**src/rtl/arc4_pkg.sv**
```systemverilog
// arc4_pkg: shared types and sizes for the ARC4 datapath stages.
package arc4_pkg;
   typedef enum logic {IDLE, WRITE} state_t;
   localparam int S_DEPTH = 256;
   localparam int DATA_W_DEF = 8;
endpackage

```
**src/rtl/init.sv**
```systemverilog
// init: sweeps S[i] = i for every address of the S memory on request.
module init
   import arc4_pkg::*;
#(
   parameter int DATA_W = DATA_W_DEF
) (
   input  logic              clk,
   input  logic              rst_n,
   input  logic              en,
   output logic              rdy,
   output logic [DATA_W-1:0] addr,
   output logic [DATA_W-1:0] wrdata,
   output logic              wren
);
   localparam logic [DATA_W-1:0] LAST = '1;
   state_t            r_state;
   logic              r_rdy;
   logic              r_wren;
   logic [DATA_W-1:0] r_addr;
   logic [DATA_W-1:0] r_wrdata;
   // rst_n is active-high; terminal-count compare keeps the last write from wrapping to 0
   always_ff @(posedge clk or posedge rst_n) begin
      if (rst_n) begin
         r_state  <= IDLE;
         r_rdy    <= 1'b1;
         r_wren   <= 1'b0;
         r_addr   <= '0;
         r_wrdata <= '0;
      end else if (r_state == IDLE) begin
         if (en) begin
            r_state  <= WRITE;
            r_rdy    <= 1'b0;
            r_wren   <= 1'b1;
            r_addr   <= '0;
            r_wrdata <= '0;
         end
      end else if (r_addr == LAST) begin
         r_state  <= IDLE;
         r_rdy    <= 1'b1;
         r_wren   <= 1'b0;
         r_addr   <= '0;
         r_wrdata <= '0;
      end else begin
         r_addr   <= r_addr + 1'b1;
         r_wrdata <= r_addr + 1'b1;
      end
   end
   assign rdy    = r_rdy;
   assign wren   = r_wren;
   assign addr   = r_addr;
   assign wrdata = r_wrdata;
endmodule

```
**config.mk**
```make
export PLATFORM = ihp-sg13g2
export DESIGN_NAME = init
export DESIGN_NICKNAME = d
export VERILOG_FILES = /design/src/rtl/arc4_pkg.sv /design/src/rtl/init.sv
export SDC_FILE = /design/constraint.sdc
export NUM_CORES = 1
export LEC_CHECK = 0
export BUFFER_PORTS_ARGS = -buffer_cell sg13g2_buf_2
export CORE_AREA = 24 24 87 90
export DETAILED_ROUTE_END_ITERATION = 12
export DIE_AREA = 0 0 111 114
export SYNTH_ARGS = -nofsm -noshare
export SYNTH_HDL_FRONTEND = slang
export SYNTH_SLANG_ARGS = --single-unit
```
**constraint.sdc**
```tcl
create_clock -name clk -period 2.7 [get_ports clk]
set_clock_uncertainty 0.2 [all_clocks]
set_input_delay 0.135 -clock clk [delete_from_list [all_inputs] [get_ports clk]]
set_output_delay 0.135 -clock clk [all_outputs]
set_load 0.03 [all_outputs]
```
# Word level (Yosys, flattened, before mapping)
# Index checks and enable logic that the tools add are counted.
dict set report op_classes {
  n_addsub 1
  shifts 0
  order_cmp 0
  bitwise_logic 0
  n_reduce_logical 2
  n_div 0
  eq_ne 2
  multipliers 0
  mux 12
}
# cell count
set op_table {}
lappend op_table {{$mux 8} 3}
lappend op_table {{$mux 1} 9}
lappend op_table {{$add 8x1->8 const B} 1}
lappend op_table {{$eq 8x8->1 const B} 1}
lappend op_table {{$ne 2x1->1 const B} 1}
lappend op_table {{$reduce_and 2->1} 1}
lappend op_table {{$reduce_bool 2->1} 1}
dict set report word_totals {
  word_cells 21
  latchBits 0
  rom_bits 0
  output_inout_bits 18
  ram_bits 0
  ff_bits 11
  memories 0
}

# Logic depth before layout (Yosys ltp)
# Gate-level depths: netlist of the first run.
dict set report logic_depth {
  depth_word 3
  depth_mapped 4
}

# Worst setup path before layout of the first run
# Ideal clock, no wire load.
dict set report synth_path {
  path_type {reg-to-reg}
  startpoint {register, netlist name wrdata[2]}
  endpoint {register r_wrdata[7] (netlist: wrdata[7])}
  slack_ps 1558
  t_required_ps 2378
  path_stages_with_launch 4
  setup_time_ps 122
  arrival_time_ps 820
  path_buffers 0
  period_less_slack_ps 1142
  path_cell_list {dfrbpq_1 -> nand4_1 -> nor3_2 -> mux2_1}
}
# item line
set synth_rtl {}
lappend synth_rtl {{to (signal assigned)} init.sv:45} ;# r_wrdata <= r_addr + 1'b1;
lappend synth_rtl {{to (decl)} init.sv:20} ;# logic [DATA_W-1:0] r_wrdata;

==> results of run 1 <==
## worst max-delay path, cell delays in order (launching register included)
cell	delay [ps]
sg13g2_dfrbpq_1	220
sg13g2_buf_1	140
sg13g2_nand3_1	140
sg13g2_nor3_2	180
sg13g2_mux2_1	200
## through the flow
step | total power [uW] | utilization, % | instances | setup slack, ps | hold slack, ps
3_3_place_gp | 605 | 30.5 | 76 | 1570 | 102
6_report | 657 | 31.8 | 81 | 1500 | 94.0
3_5_place_dp | 611 | 30.5 | 76 | 1510 | 96.8
4_1_cts | 667 | 31.8 | 81 | 1490 | 89.1
5_1_grt | 698 | 31.8 | 81 | 1370 | 92.6
2_1_floorplan | 521 | - | 62 | 1560 | 16.0
## worst min path at each step
stage	startpoint	to	slack [ps]
final	rst_n	wrdata[4]	90
after detailed placement	wren	wren	100
after floorplan	en	wrdata[1]	20
after global routing	rst_n	wrdata[4]	90
after global placement	wren	wren	100
after CTS	rst_n	wrdata[4]	90
## flip-flops by register name (all words and copies together), names as in the netlist
signal   flops
wrdata       8
r_state      1
rdy          1
wren         1
## power by group
part	switching (uW)	internal [uW]
logic	164	104
registers	46.1	287
clock network	32.7	23.3
total	242	414
## layout make-up
type | count | share of cell area [%]
multi-input cells | 34 | 31.0
flip-flops and latches | 11 | 44.5
clock buffers | 3 | 2.25
clock inverters | 1 | 0.450
inverters | 8 | 3.60
repair buffers | 24 | 18.1
## kinds of logic after synthesis
family	count (synthesis)	share of synthesized area (%)
buffers and inverters	17	12.0
AO/OA/AOI/OAI	10	9.42
AND/OR/NAND/NOR	19	18.2
XOR/XNOR	1	1.40
flip-flops	11	51.8
multiplexers	4	7.16
## layer usage
| metal | vias to the layer above | wire length (um) | global-route usage, % |
|---|---|---|---|
| Metal1 | 245 | - | - |
| Metal2 | 215 | 1000 | 5.55 |
| Metal3 | 8 | 1020 | 4.12 |
| Metal4 | 0 | 12 | 0 |
| Metal5 | - | 0 | 0 |
## synth_stat cells (all sizes together)
master   n
and3     1
nand2    2
nand4    2
mux2     4
nand3b   2
a21o     1
o21ai    5
nand3    3
buf      9
and2     3
inv      8
a21oi    2
a22oi    2
nor3     1
nand2b   4
dfrbpq  11
nor2     1
xor2     1
==> metrics.md, run 1 <==
| Metric | Value |
|---|---|
| Status | complete, no violations |
| Residual DRC count | 0 |
| Commonest cells after routing, fill and taps aside | sg13g2_buf_2, sg13g2_dfrbpq_1, sg13g2_inv_1 |
| Register area | 539 um^2 |
| Peak VDD IR | 1610 uV |
| Final HPWL DP | 1660 um |
| Final setup violation count | 0 |
| Internal reg-to-reg setup slack | 1500 ps |
| Remaining max-slew budget at the tightest pin | 92.8% |
| Startpoint kind of the worst setup timing path | flip-flop |
| Unique cell type count in the Yosys netlist | 20 |
| Top fanout value on the critical path | 6 |
| Number of clock sinks seen by CTS | 11 |
| TritonCTS clock tree | built |
| Beginning of the worst register-to-register path | wrdata[0] |
| I/O Buffers | 20 |
| Achievable clock frequency | 835 MHz |
| Netlist Area Pre-Place | 1040 um^2 |
| Power per unit of standard cell area | 543 nW/um^2 |
| Number of nets with antenna violations after routing | 0 |
| Worst-Margin Slew | 180 ps |
| Final Routed Wirelength | 2030 um |
| Pins over their fanout limit | 0 |
| Total Nets Final | 85 |
| Total congestion overflow after global routing | 0 |
| RSZ-0062 raised after global routing | false |
| Register bit count reported by yosys | 11 |
| Starting utilization of the core area | 27.3% |
| Antenna diode instance count | 0 |
| 1st-iter DRT viols | 49 |
| Pin count of the biggest net entering global routing | 9 |
| Worst Reg-to-Reg Cells | 4 |
| Top-area cell type share of the netlist area | 51.8% |
| Die Ht | 114 um |
| DR vias | 468 |
| CTS Root Cell | sg13g2_buf_2 |
| Floorplan die area | 12,700 um^2 |
| Combined area of the multi-input logic cells | 376 um^2 |
| Crit. End Element | flip-flop |
| Core footprint | 3800 um^2 |
| Worst setup path endpoint | wrdata[7] |
| Post-CTS Hold Buffers | 1 |
| Kind of critical path | reg2reg |
| Overall die width | 111 um |
| GRT Total Usage | 2.37% |
| Data arrival time of the critical path | 1050 ps |
| Warnings from Yosys | 1 |
| Placer Congestion | 0.528 |
| Resized cells post-CTS | 0 |
| Main area contributors after synthesis | sg13g2_dfrbpq_1, sg13g2_buf_1, sg13g2_mux2_1, sg13g2_o21ai_1, sg13g2_inv_1 |
| Worst setup path start | wrdata[0] |
| Post-synthesis cell type with the largest combined area | sg13g2_dfrbpq_1 |
| Total number of H-tree levels | 1 |
| Post-route standard cell area excluding fillers | 1210 um^2 |
| Total I/O pin count | 21 |
| Leakage | 0.165 uW |
| Ratio of cells with drive above 1 in the final layout | 32.1% |
| Tap cells | 0 |
| Synth-to-Final Area Change | 16.4% |
| FP Rows | 16 |
| Total placed instance area | 1160 um^2 |
| Latest clock arrival within the worst-skew pair | 160 ps |
| Synthesized net count | 65 |
| Sequential-to-total area share from yosys stat | 51.8% |
| Final worst-path cycle share | 44.4% |
| Max_cap viols | 0 |
| Post-CTS Setup Bufs | 0 |
| Post-layout minimum cycle time | 1200 ps |
| Post-DR vias/cell | 5.78 |
| Post-synthesis area per instance | 16.8 um^2 |
| Commonest non-fill, non-tap cell in the layout | sg13g2_buf_2 |
| Count of endpoints failing hold in the final timing report | 0 |
| Maximum buffer depth of the clock tree | 2 |
| First-pass iteration count of the detailed router | 4 |
| Number of filler instances in the final layout | 268 |
| Clk pin slew, worst setup/hold paths | 60 ps |
| Sum of negative setup slack | 0 ps |
| Vias in the first global route | 483 |
| Wire length of the first global-routing pass | 3160 um |
| Gate count of the mapped netlist | 62 |
| Destination of the worst register-to-register timing path | wrdata[7] |
| Clock buffer count from CTS | 3 |
| Path category of the worst min-delay check | in2async |
| Worst Path Required | 2560 ps |
| Antenna violations before repair | 0 |
| Mean routed wirelength per cell | 25.1 um |
| Final count of pins violating max slew | 0 |
(Power assumes the default switching activity.)
==> inputs of run 2 (changes only) <==
ABC_AREA = 1   (was default)
clock period = 1.1 ns   (was 2.7 ns; I/O delays follow)
==> run 2 against run 1 <==
Against the previous run: via count fell by 0.64%; final area rose by 2.7%; highest routed layer unchanged; sequential power increased by 55%; area after synthesis down 5.2%; clock-buffer cell count unchanged.
==> metrics.md, run 2 <==
| Metric | Value |
|---|---|
| Vias in the first global route | 459 (was 483) |
| DR vias | 465 (was 468) |
| Netlist Area Pre-Place | 985 um^2 (was 1040 um^2) |
| Destination of the worst register-to-register timing path | wren (was wrdata[7]) |
| Crit. End Element | flip-flop (unchanged) |
| Ratio of cells with drive above 1 in the final layout | 37.6% (was 32.1%) |
| Wire length of the first global-routing pass | 3040 um (was 3160 um) |
| Number of nets with antenna violations after routing | 0 (unchanged) |
| Post-route standard cell area excluding fillers | 1240 um^2 (was 1210 um^2) |
| Wire length on Metal3 | 951 um (was 1020 um) |
| Antenna diode instance count | 0 (unchanged) |
| TritonCTS clock tree | built (unchanged) |
| Final worst-path cycle share | 96.0% (was 44.4%) |
| Post-synthesis cell type with the largest combined area | sg13g2_dfrbpq_1 (unchanged) |
| Residual DRC count | 0 (unchanged) |
| Achievable clock frequency | 947 MHz (was 835 MHz) |
| Antenna violations before repair | 0 (unchanged) |
| I/O Buffers | 20 (unchanged) |
| Total placed instance area | 1140 um^2 (was 1160 um^2) |
| Unique cell type count in the Yosys netlist | 16 (was 20) |
| Total number of H-tree levels | 1 (unchanged) |
| Total Nets Final | 97 (was 85) |
| Max_cap viols | 0 (unchanged) |
| Commonest cells after routing, fill and taps aside | sg13g2_buf_2, sg13g2_nand2_1, sg13g2_buf_1 (was sg13g2_buf_2, sg13g2_dfrbpq_1, sg13g2_inv_1) |
| Total I/O pin count | 21 (unchanged) |
| Latest clock arrival within the worst-skew pair | 170 ps (was 160 ps) |
| Floorplan die area | 12,700 um^2 (unchanged) |
| First-pass iteration count of the detailed router | 4 (unchanged) |
| Startpoint kind of the worst setup timing path | flip-flop (unchanged) |
| Placer Congestion | 0.487 (was 0.528) |
| List of most frequent post-synthesis cells | sg13g2_dfrbpq_1, sg13g2_nand2_1, sg13g2_buf_1 (was sg13g2_dfrbpq_1, sg13g2_buf_1, sg13g2_inv_1) |
| 1st-iter DRT viols | 22 (was 49) |
| Beginning of the worst register-to-register path | wrdata[5] (was wrdata[0]) |
| Clk pin slew, worst setup/hold paths | 70 ps (was 60 ps) |
| Starting utilization of the core area | 25.9% (was 27.3%) |
| Final count of pins violating max slew | 0 (unchanged) |
| Number of clock sinks seen by CTS | 11 (unchanged) |
| Synthesized net count | 68 (was 65) |
| FP Rows | 16 (unchanged) |
| Tap cells | 0 (unchanged) |
| Gate count of the mapped netlist | 65 (was 62) |
| Pin count of the biggest net entering global routing | 8 (was 9) |
| Leakage | 0.163 uW (was 0.165 uW) |
| Sequential-to-total area share from yosys stat | 54.7% (was 51.8%) |
| Maximum buffer depth of the clock tree | 2 (unchanged) |
| Count of endpoints failing hold in the final timing report | 0 (unchanged) |
| Total congestion overflow after global routing | 0 (unchanged) |
| Metal4 wirelength from detailed routing | 63 um (was 12 um) |
| Post-DR vias/cell | 5.00 (was 5.78) |
| Status | complete, no violations (unchanged) |
| Dominant register cell in the synthesized netlist | sg13g2_dfrbpq_1 (unchanged) |
| RSZ-0062 raised after global routing | true (was false) |
| Wl on Metal2 | 1080 um (was 1000 um) |
| Remaining max-slew budget at the tightest pin | 92.0% (was 92.8%) |
| Final HPWL DP | 1630 um (was 1660 um) |
| Kind of critical path | reg2reg (unchanged) |
| Post-synthesis area per instance | 15.2 um^2 (was 16.8 um^2) |
| Post-layout minimum cycle time | 1060 ps (was 1200 ps) |
| Worst-Margin Slew | 201 ps (was 180 ps) |
| Worst hold slack after final layout | 43.8 ps (was 94.0 ps) |
| Top-area cell type share of the netlist area | 54.7% (was 51.8%) |
| Peak VDD IR | 3320 uV (was 1610 uV) |
| Pins over their fanout limit | 0 (unchanged) |
| Register bit count reported by yosys | 11 (unchanged) |
| Commonest non-fill, non-tap cell in the layout | sg13g2_buf_2 (unchanged) |
| Data arrival time of the critical path | 910 ps (was 1050 ps) |
| Worst setup path start | wrdata[5] (was wrdata[0]) |
| Worst setup path endpoint | wren (was wrdata[7]) |
| Synth-to-Final Area Change | 26.2% (was 16.4%) |
| CTS Root Cell | sg13g2_buf_2 (unchanged) |
| Clock buffer count from CTS | 3 (unchanged) |
| Overall die width | 111 um (unchanged) |
| Worst Path Required | 950 ps (was 2560 ps) |
| Warnings from Yosys | 1 (unchanged) |
| Top fanout value on the critical path | 3 (was 6) |
| Internal reg-to-reg setup slack | 40 ps (was 1500 ps) |
| Power per unit of standard cell area | 541 nW/um^2 (was 543 nW/um^2) |
| Final Routed Wirelength | 2100 um (was 2030 um) |
| Core footprint | 3800 um^2 (unchanged) |
| Mean routed wirelength per cell | 22.6 um (was 25.1 um) |
| Final setup violation count | 0 (unchanged) |
| Max reg flops | 8 (unchanged) |
| Main area contributors after synthesis | sg13g2_dfrbpq_1, sg13g2_nand2_1, sg13g2_buf_1, sg13g2_nand2_2, sg13g2_inv_1 (was sg13g2_dfrbpq_1, sg13g2_buf_1, sg13g2_mux2_1, sg13g2_o21ai_1, sg13g2_inv_1) |
| Worst Reg-to-Reg Cells | 7 (was 4) |
| Die Ht | 114 um (unchanged) |
| Path category of the worst min-delay check | in2async (unchanged) |
| GRT Total Usage | 2.40% (was 2.37%) |
==> run 2: cell types whose count changed in the layout (fill, tap and decap cells not counted), moves of 3 or more <==
| cell | previous run | this run |
|---|---|---|
| sg13g2_buf_1 | 3 | 11 |
| sg13g2_dfrbpq_2 | 0 | 4 |
| sg13g2_mux2_1 | 3 | 0 |
| sg13g2_nand2_1 | 2 | 11 |
| sg13g2_nand2b_1 | 4 | 0 |
| sg13g2_nor2_1 | 1 | 4 |
| sg13g2_dfrbpq_1 | 11 | 7 |
| sg13g2_nand2_2 | 0 | 4 |
==> run 2: worst min-delay path by stage <==
stage | to | slack, ps | cells past startpoint
6_report | wrdata[3] | 40 | 2
5_1_grt | wrdata[3] | 30 | 2
4_1_cts | wrdata[3] | 30 | 2
3_5_place_dp | wrdata[1] | 80 | 4
3_3_place_gp | wrdata[1] | 80 | 4
2_1_floorplan | wrdata[1] | -6 | 3
==> run 2: routing by layer <==
layer,track usage [%],vias to the layer above,share of wire (%)
Metal3,3.89,8,45
Metal1,-,263,-
Metal2,5.98,194,52
Metal4,0,0,3.0
Metal5,0,-,0
==> run 2: where the power goes <==
part | switching, uW | total, uW | internal, uW
clock network | 87.1 | 145 | 57.4
registers | 0 | 516 | 516
logic | 6.44 | 11.2 | 4.73
total | 93.5 | 672 | 578
==> run 2: stage by stage <==
stage / total power (uW) / setup TNS (ps) / setup WS (ps) / utilization [%] / cells
after floorplan: 529 / 0 / 8.31 / - / 65
after global placement: 534 / 0 / 85.3 / 30.0 / 82
after detailed placement: 534 / 0 / 48.4 / 30.0 / 82
after CTS: 677 / 0 / 20.9 / 31.3 / 87
after global routing: 697 / -136 / -66.5 / 32.7 / 93
final: 672 / 0 / 44.2 / 32.7 / 93
==> run 2: critical path, cell delays in order (launching register included) <==
cell,delay [ps]
sg13g2_dfrbpq_2,210
sg13g2_nand2_2,60
sg13g2_nor2_2,70
sg13g2_nand3_1,120
sg13g2_nand2_2,50
sg13g2_nand3_1,110
sg13g2_nand2_1,70
sg13g2_nand2_1,50
==> run 2: kinds of logic (layout without fill, tap and decap cells) <==
family | count (synthesis) | count (layout) | share of synthesized area (%)
AND/OR/NAND/NOR | 28 | 28 | 24.1
flip-flops | 11 | 11 | 54.7
buffers and inverters | 17 | 45 | 12.3
AO/OA/AOI/OAI | 9 | 9 | 8.83
==> run 2: area by class of cell <==
type                            count  area [um^2]
Clock buffer                        3         27.2
Clock inverter                      1         5.44
Fill cell                         271         2560
Inverter                            8         49.0
Multi-Input combinational cell     37          328
Sequential cell                    11          546
Timing Repair Buffer               33          287
==> run 2: what timing repair did <==
action | 4_1_cts | 5_1_grt
hold buffers | 1 | 0
endpoints found under the setup margin | 0 | 5
resized for setup | 0 | 4
hold endpoints to repair | 6 | 0
setup buffers | 0 | 6
==> inputs of run 3 (changes only) <==
CTS_BUF_LIST = sg13g2_buf_4   (was default)
==> run 3 against run 2 <==
Against the previous run: setup slack improved by 8.3 ps; register-to-register slack about the same; global-route usage stayed put; sequential power is 0.8% higher; clock-buffer cell count is the same; highest routed layer unchanged.
==> metrics.md, run 3 (synthesized netlist as in run 2, its figures left out) <==
| Metric | Value |
|---|---|
| Post-layout minimum cycle time | 1050 ps (was 1060 ps) |
| Overall die width | 111 um (unchanged) |
| Total I/O pin count | 21 (unchanged) |
| Final setup violation count | 0 (unchanged) |
| Total number of H-tree levels | 1 (unchanged) |
| I/O Buffers | 20 (unchanged) |
| Peak VDD IR | 3340 uV (was 3320 uV) |
| Total stage count of the critical path | 7 (unchanged) |
| Power per unit of standard cell area | 574 nW/um^2 (was 541 nW/um^2) |
| RSZ-0062 raised after global routing | true (unchanged) |
| Synth-to-Final Area Change | 27.8% (was 26.2%) |
| Max_cap viols | 0 (unchanged) |
| Worst Path Required | 950 ps (about the same) |
| Antenna diode instance count | 0 (unchanged) |
| Startpoint kind of the worst setup timing path | flip-flop (unchanged) |
| Core utilization of the finished layout | 33.1% (was 32.7%) |
| Path category of the worst min-delay check | in2async (unchanged) |
| Pin count of the biggest net entering global routing | 8 (unchanged) |
| Worst hold slack after final layout | 45.5 ps (was 43.8 ps) |
| Final worst-path cycle share | 95.2% (was 96.0%) |
| Commonest cells after routing, fill and taps aside | sg13g2_buf_2, sg13g2_nand2_1, sg13g2_buf_1 (unchanged) |
| Kind of critical path | reg2reg (unchanged) |
| Achievable clock frequency | 955 MHz (was 947 MHz) |
| Core footprint | 3800 um^2 (unchanged) |
| DR vias | 463 (was 465) |
| Antenna violations before repair | 0 (unchanged) |
| Worst path slowest cell | sg13g2_dfrbpq_2 (unchanged) |
| Top fanout value on the critical path | 3 (unchanged) |
| Die Ht | 114 um (unchanged) |
| TritonCTS clock tree | built (unchanged) |
| Highest cell delay on the worst timing path | 200 ps (was 210 ps) |
| Placer Congestion | 0.487 (unchanged) |
| Worst setup path start | wrdata[5] (unchanged) |
| GRT Total Usage | 2.40% (unchanged) |
| Final HPWL DP | 1630 um (unchanged) |
| Data arrival time of the critical path | 900 ps (was 910 ps) |
| Leakage | 0.162 uW (was 0.163 uW) |
| Commonest non-fill, non-tap cell in the layout | sg13g2_buf_2 (unchanged) |
| Starting utilization of the core area | 25.9% (unchanged) |
| Residual DRC count | 0 (unchanged) |
| Count of endpoints failing hold in the final timing report | 0 (unchanged) |
| Worst path top cell family by delay | simple AND/OR/NAND/NOR gates (unchanged) |
| Post-DR vias/cell | 4.98 (was 5.00) |
| Total congestion overflow after global routing | 0 (unchanged) |
| Remaining max-slew budget at the tightest pin | 92.0% (about the same) |
| Crit. End Element | flip-flop (unchanged) |
| Maximum buffer depth of the clock tree | 2 (unchanged) |
| Max reg flops | 8 (unchanged) |
| Tap cells | 0 (unchanged) |
| Clock buffer count from CTS | 3 (unchanged) |
| Number of nets with antenna violations after routing | 0 (unchanged) |
| FP Rows | 16 (unchanged) |
| Clk pin slew, worst setup/hold paths | 50 ps (was 70 ps) |
| Status | complete, no violations (unchanged) |
| Buffers and inverters on the worst path | 0 (unchanged) |
| 1st-iter DRT viols | 27 (was 22) |
| Floorplan die area | 12,700 um^2 (unchanged) |
| Final count of pins violating max slew | 0 (unchanged) |
| Pins over their fanout limit | 0 (unchanged) |
| Internal reg-to-reg setup slack | 50 ps (was 40 ps) |
| Final Routed Wirelength | 2100 um (about the same) |
| Worst setup path endpoint | wren (unchanged) |
| Latest clock arrival within the worst-skew pair | 170 ps (about the same) |
| Worst Reg-to-Reg Cells | 7 (unchanged) |
| Destination of the worst register-to-register timing path | wren (unchanged) |
| Number of filler instances in the final layout | 268 (was 271) |
| CTS Root Cell | sg13g2_buf_4 (was sg13g2_buf_2) |
| Wire length of the first global-routing pass | 3040 um (unchanged) |
| Crit-path cells | nand2_2 -> nor2_2 -> nand3_1 -> nand2_2 -> nand3_1 -> nand2_1 -> nand2_1 (unchanged) |
| Number of clock sinks seen by CTS | 11 (unchanged) |
| Mean routed wirelength per cell | 22.5 um (was 22.6 um) |
| First-pass iteration count of the detailed router | 4 (unchanged) |
| Sum of negative setup slack | 0 ps (unchanged) |
| Worst-Margin Slew | 201 ps (about the same) |
| Total Nets Final | 97 (unchanged) |
| Beginning of the worst register-to-register path | wrdata[5] (unchanged) |
| Vias in the first global route | 459 (unchanged) |
| Ratio of cells with drive above 1 in the final layout | 37.6% (unchanged) |
run 3: cell types whose count changed in the layout (fill, tap and decap cells not counted):
cell and change:
sg13g2_buf_4 +3, sg13g2_buf_2 -3
run 3: report_power, final:
part | internal (uW) | switching, uW
Sequential | 520 | 0
Clock | 103 | 89.2
Combinational | 4.73 | 6.44
run 3: stage by stage:
stage	std cells	total power [uW]	setup WS (ps)	cell area, um^2
floorplan	65	529	8.31	987
global placement	82	534	85.3	1140
detailed placement	82	534	48.4	1140
CTS	87	730	31.7	1210
global route	93	750	-60.1	1260
finish	93	723	52.5	1260
run 3: what timing repair did:
item,4_1_cts,5_1_grt
gates resized for setup,0,4
setup buffers,0,6
hold buffers,1,0
setup endpoints to repair,0,5
endpoints found under the hold margin,6,0
run 3: area by class of cell:
type | instances | area [um^2] | share of cell area [%]
inverters | 8 | 49.0 | 3.89
repair buffers | 33 | 287 | 22.8
multi-input cells | 37 | 328 | 26.1
clock buffers | 3 | 43.5 | 3.46
clock inverters | 1 | 5.44 | 0.432
flip-flops and latches | 11 | 546 | 43.4
run 3: routing by layer:
layer	track usage (%)	wire length [um]
Metal2	5.98	1090
Metal3	3.89	949
Metal4	0	60
Metal5	0	0
run 3: how the worst min path moves through the flow:
stage | to | from | slack (ps) | cells after the start
after CTS | wrdata[3] | rst_n | 40 | 2
final | wrdata[3] | rst_n | 50 | 2
after global routing | wrdata[3] | rst_n | 40 | 2
after global placement | wrdata[1] | en | 80 | 4
after detailed placement | wrdata[1] | en | 80 | 4
after floorplan | wrdata[1] | en | -6 | 3
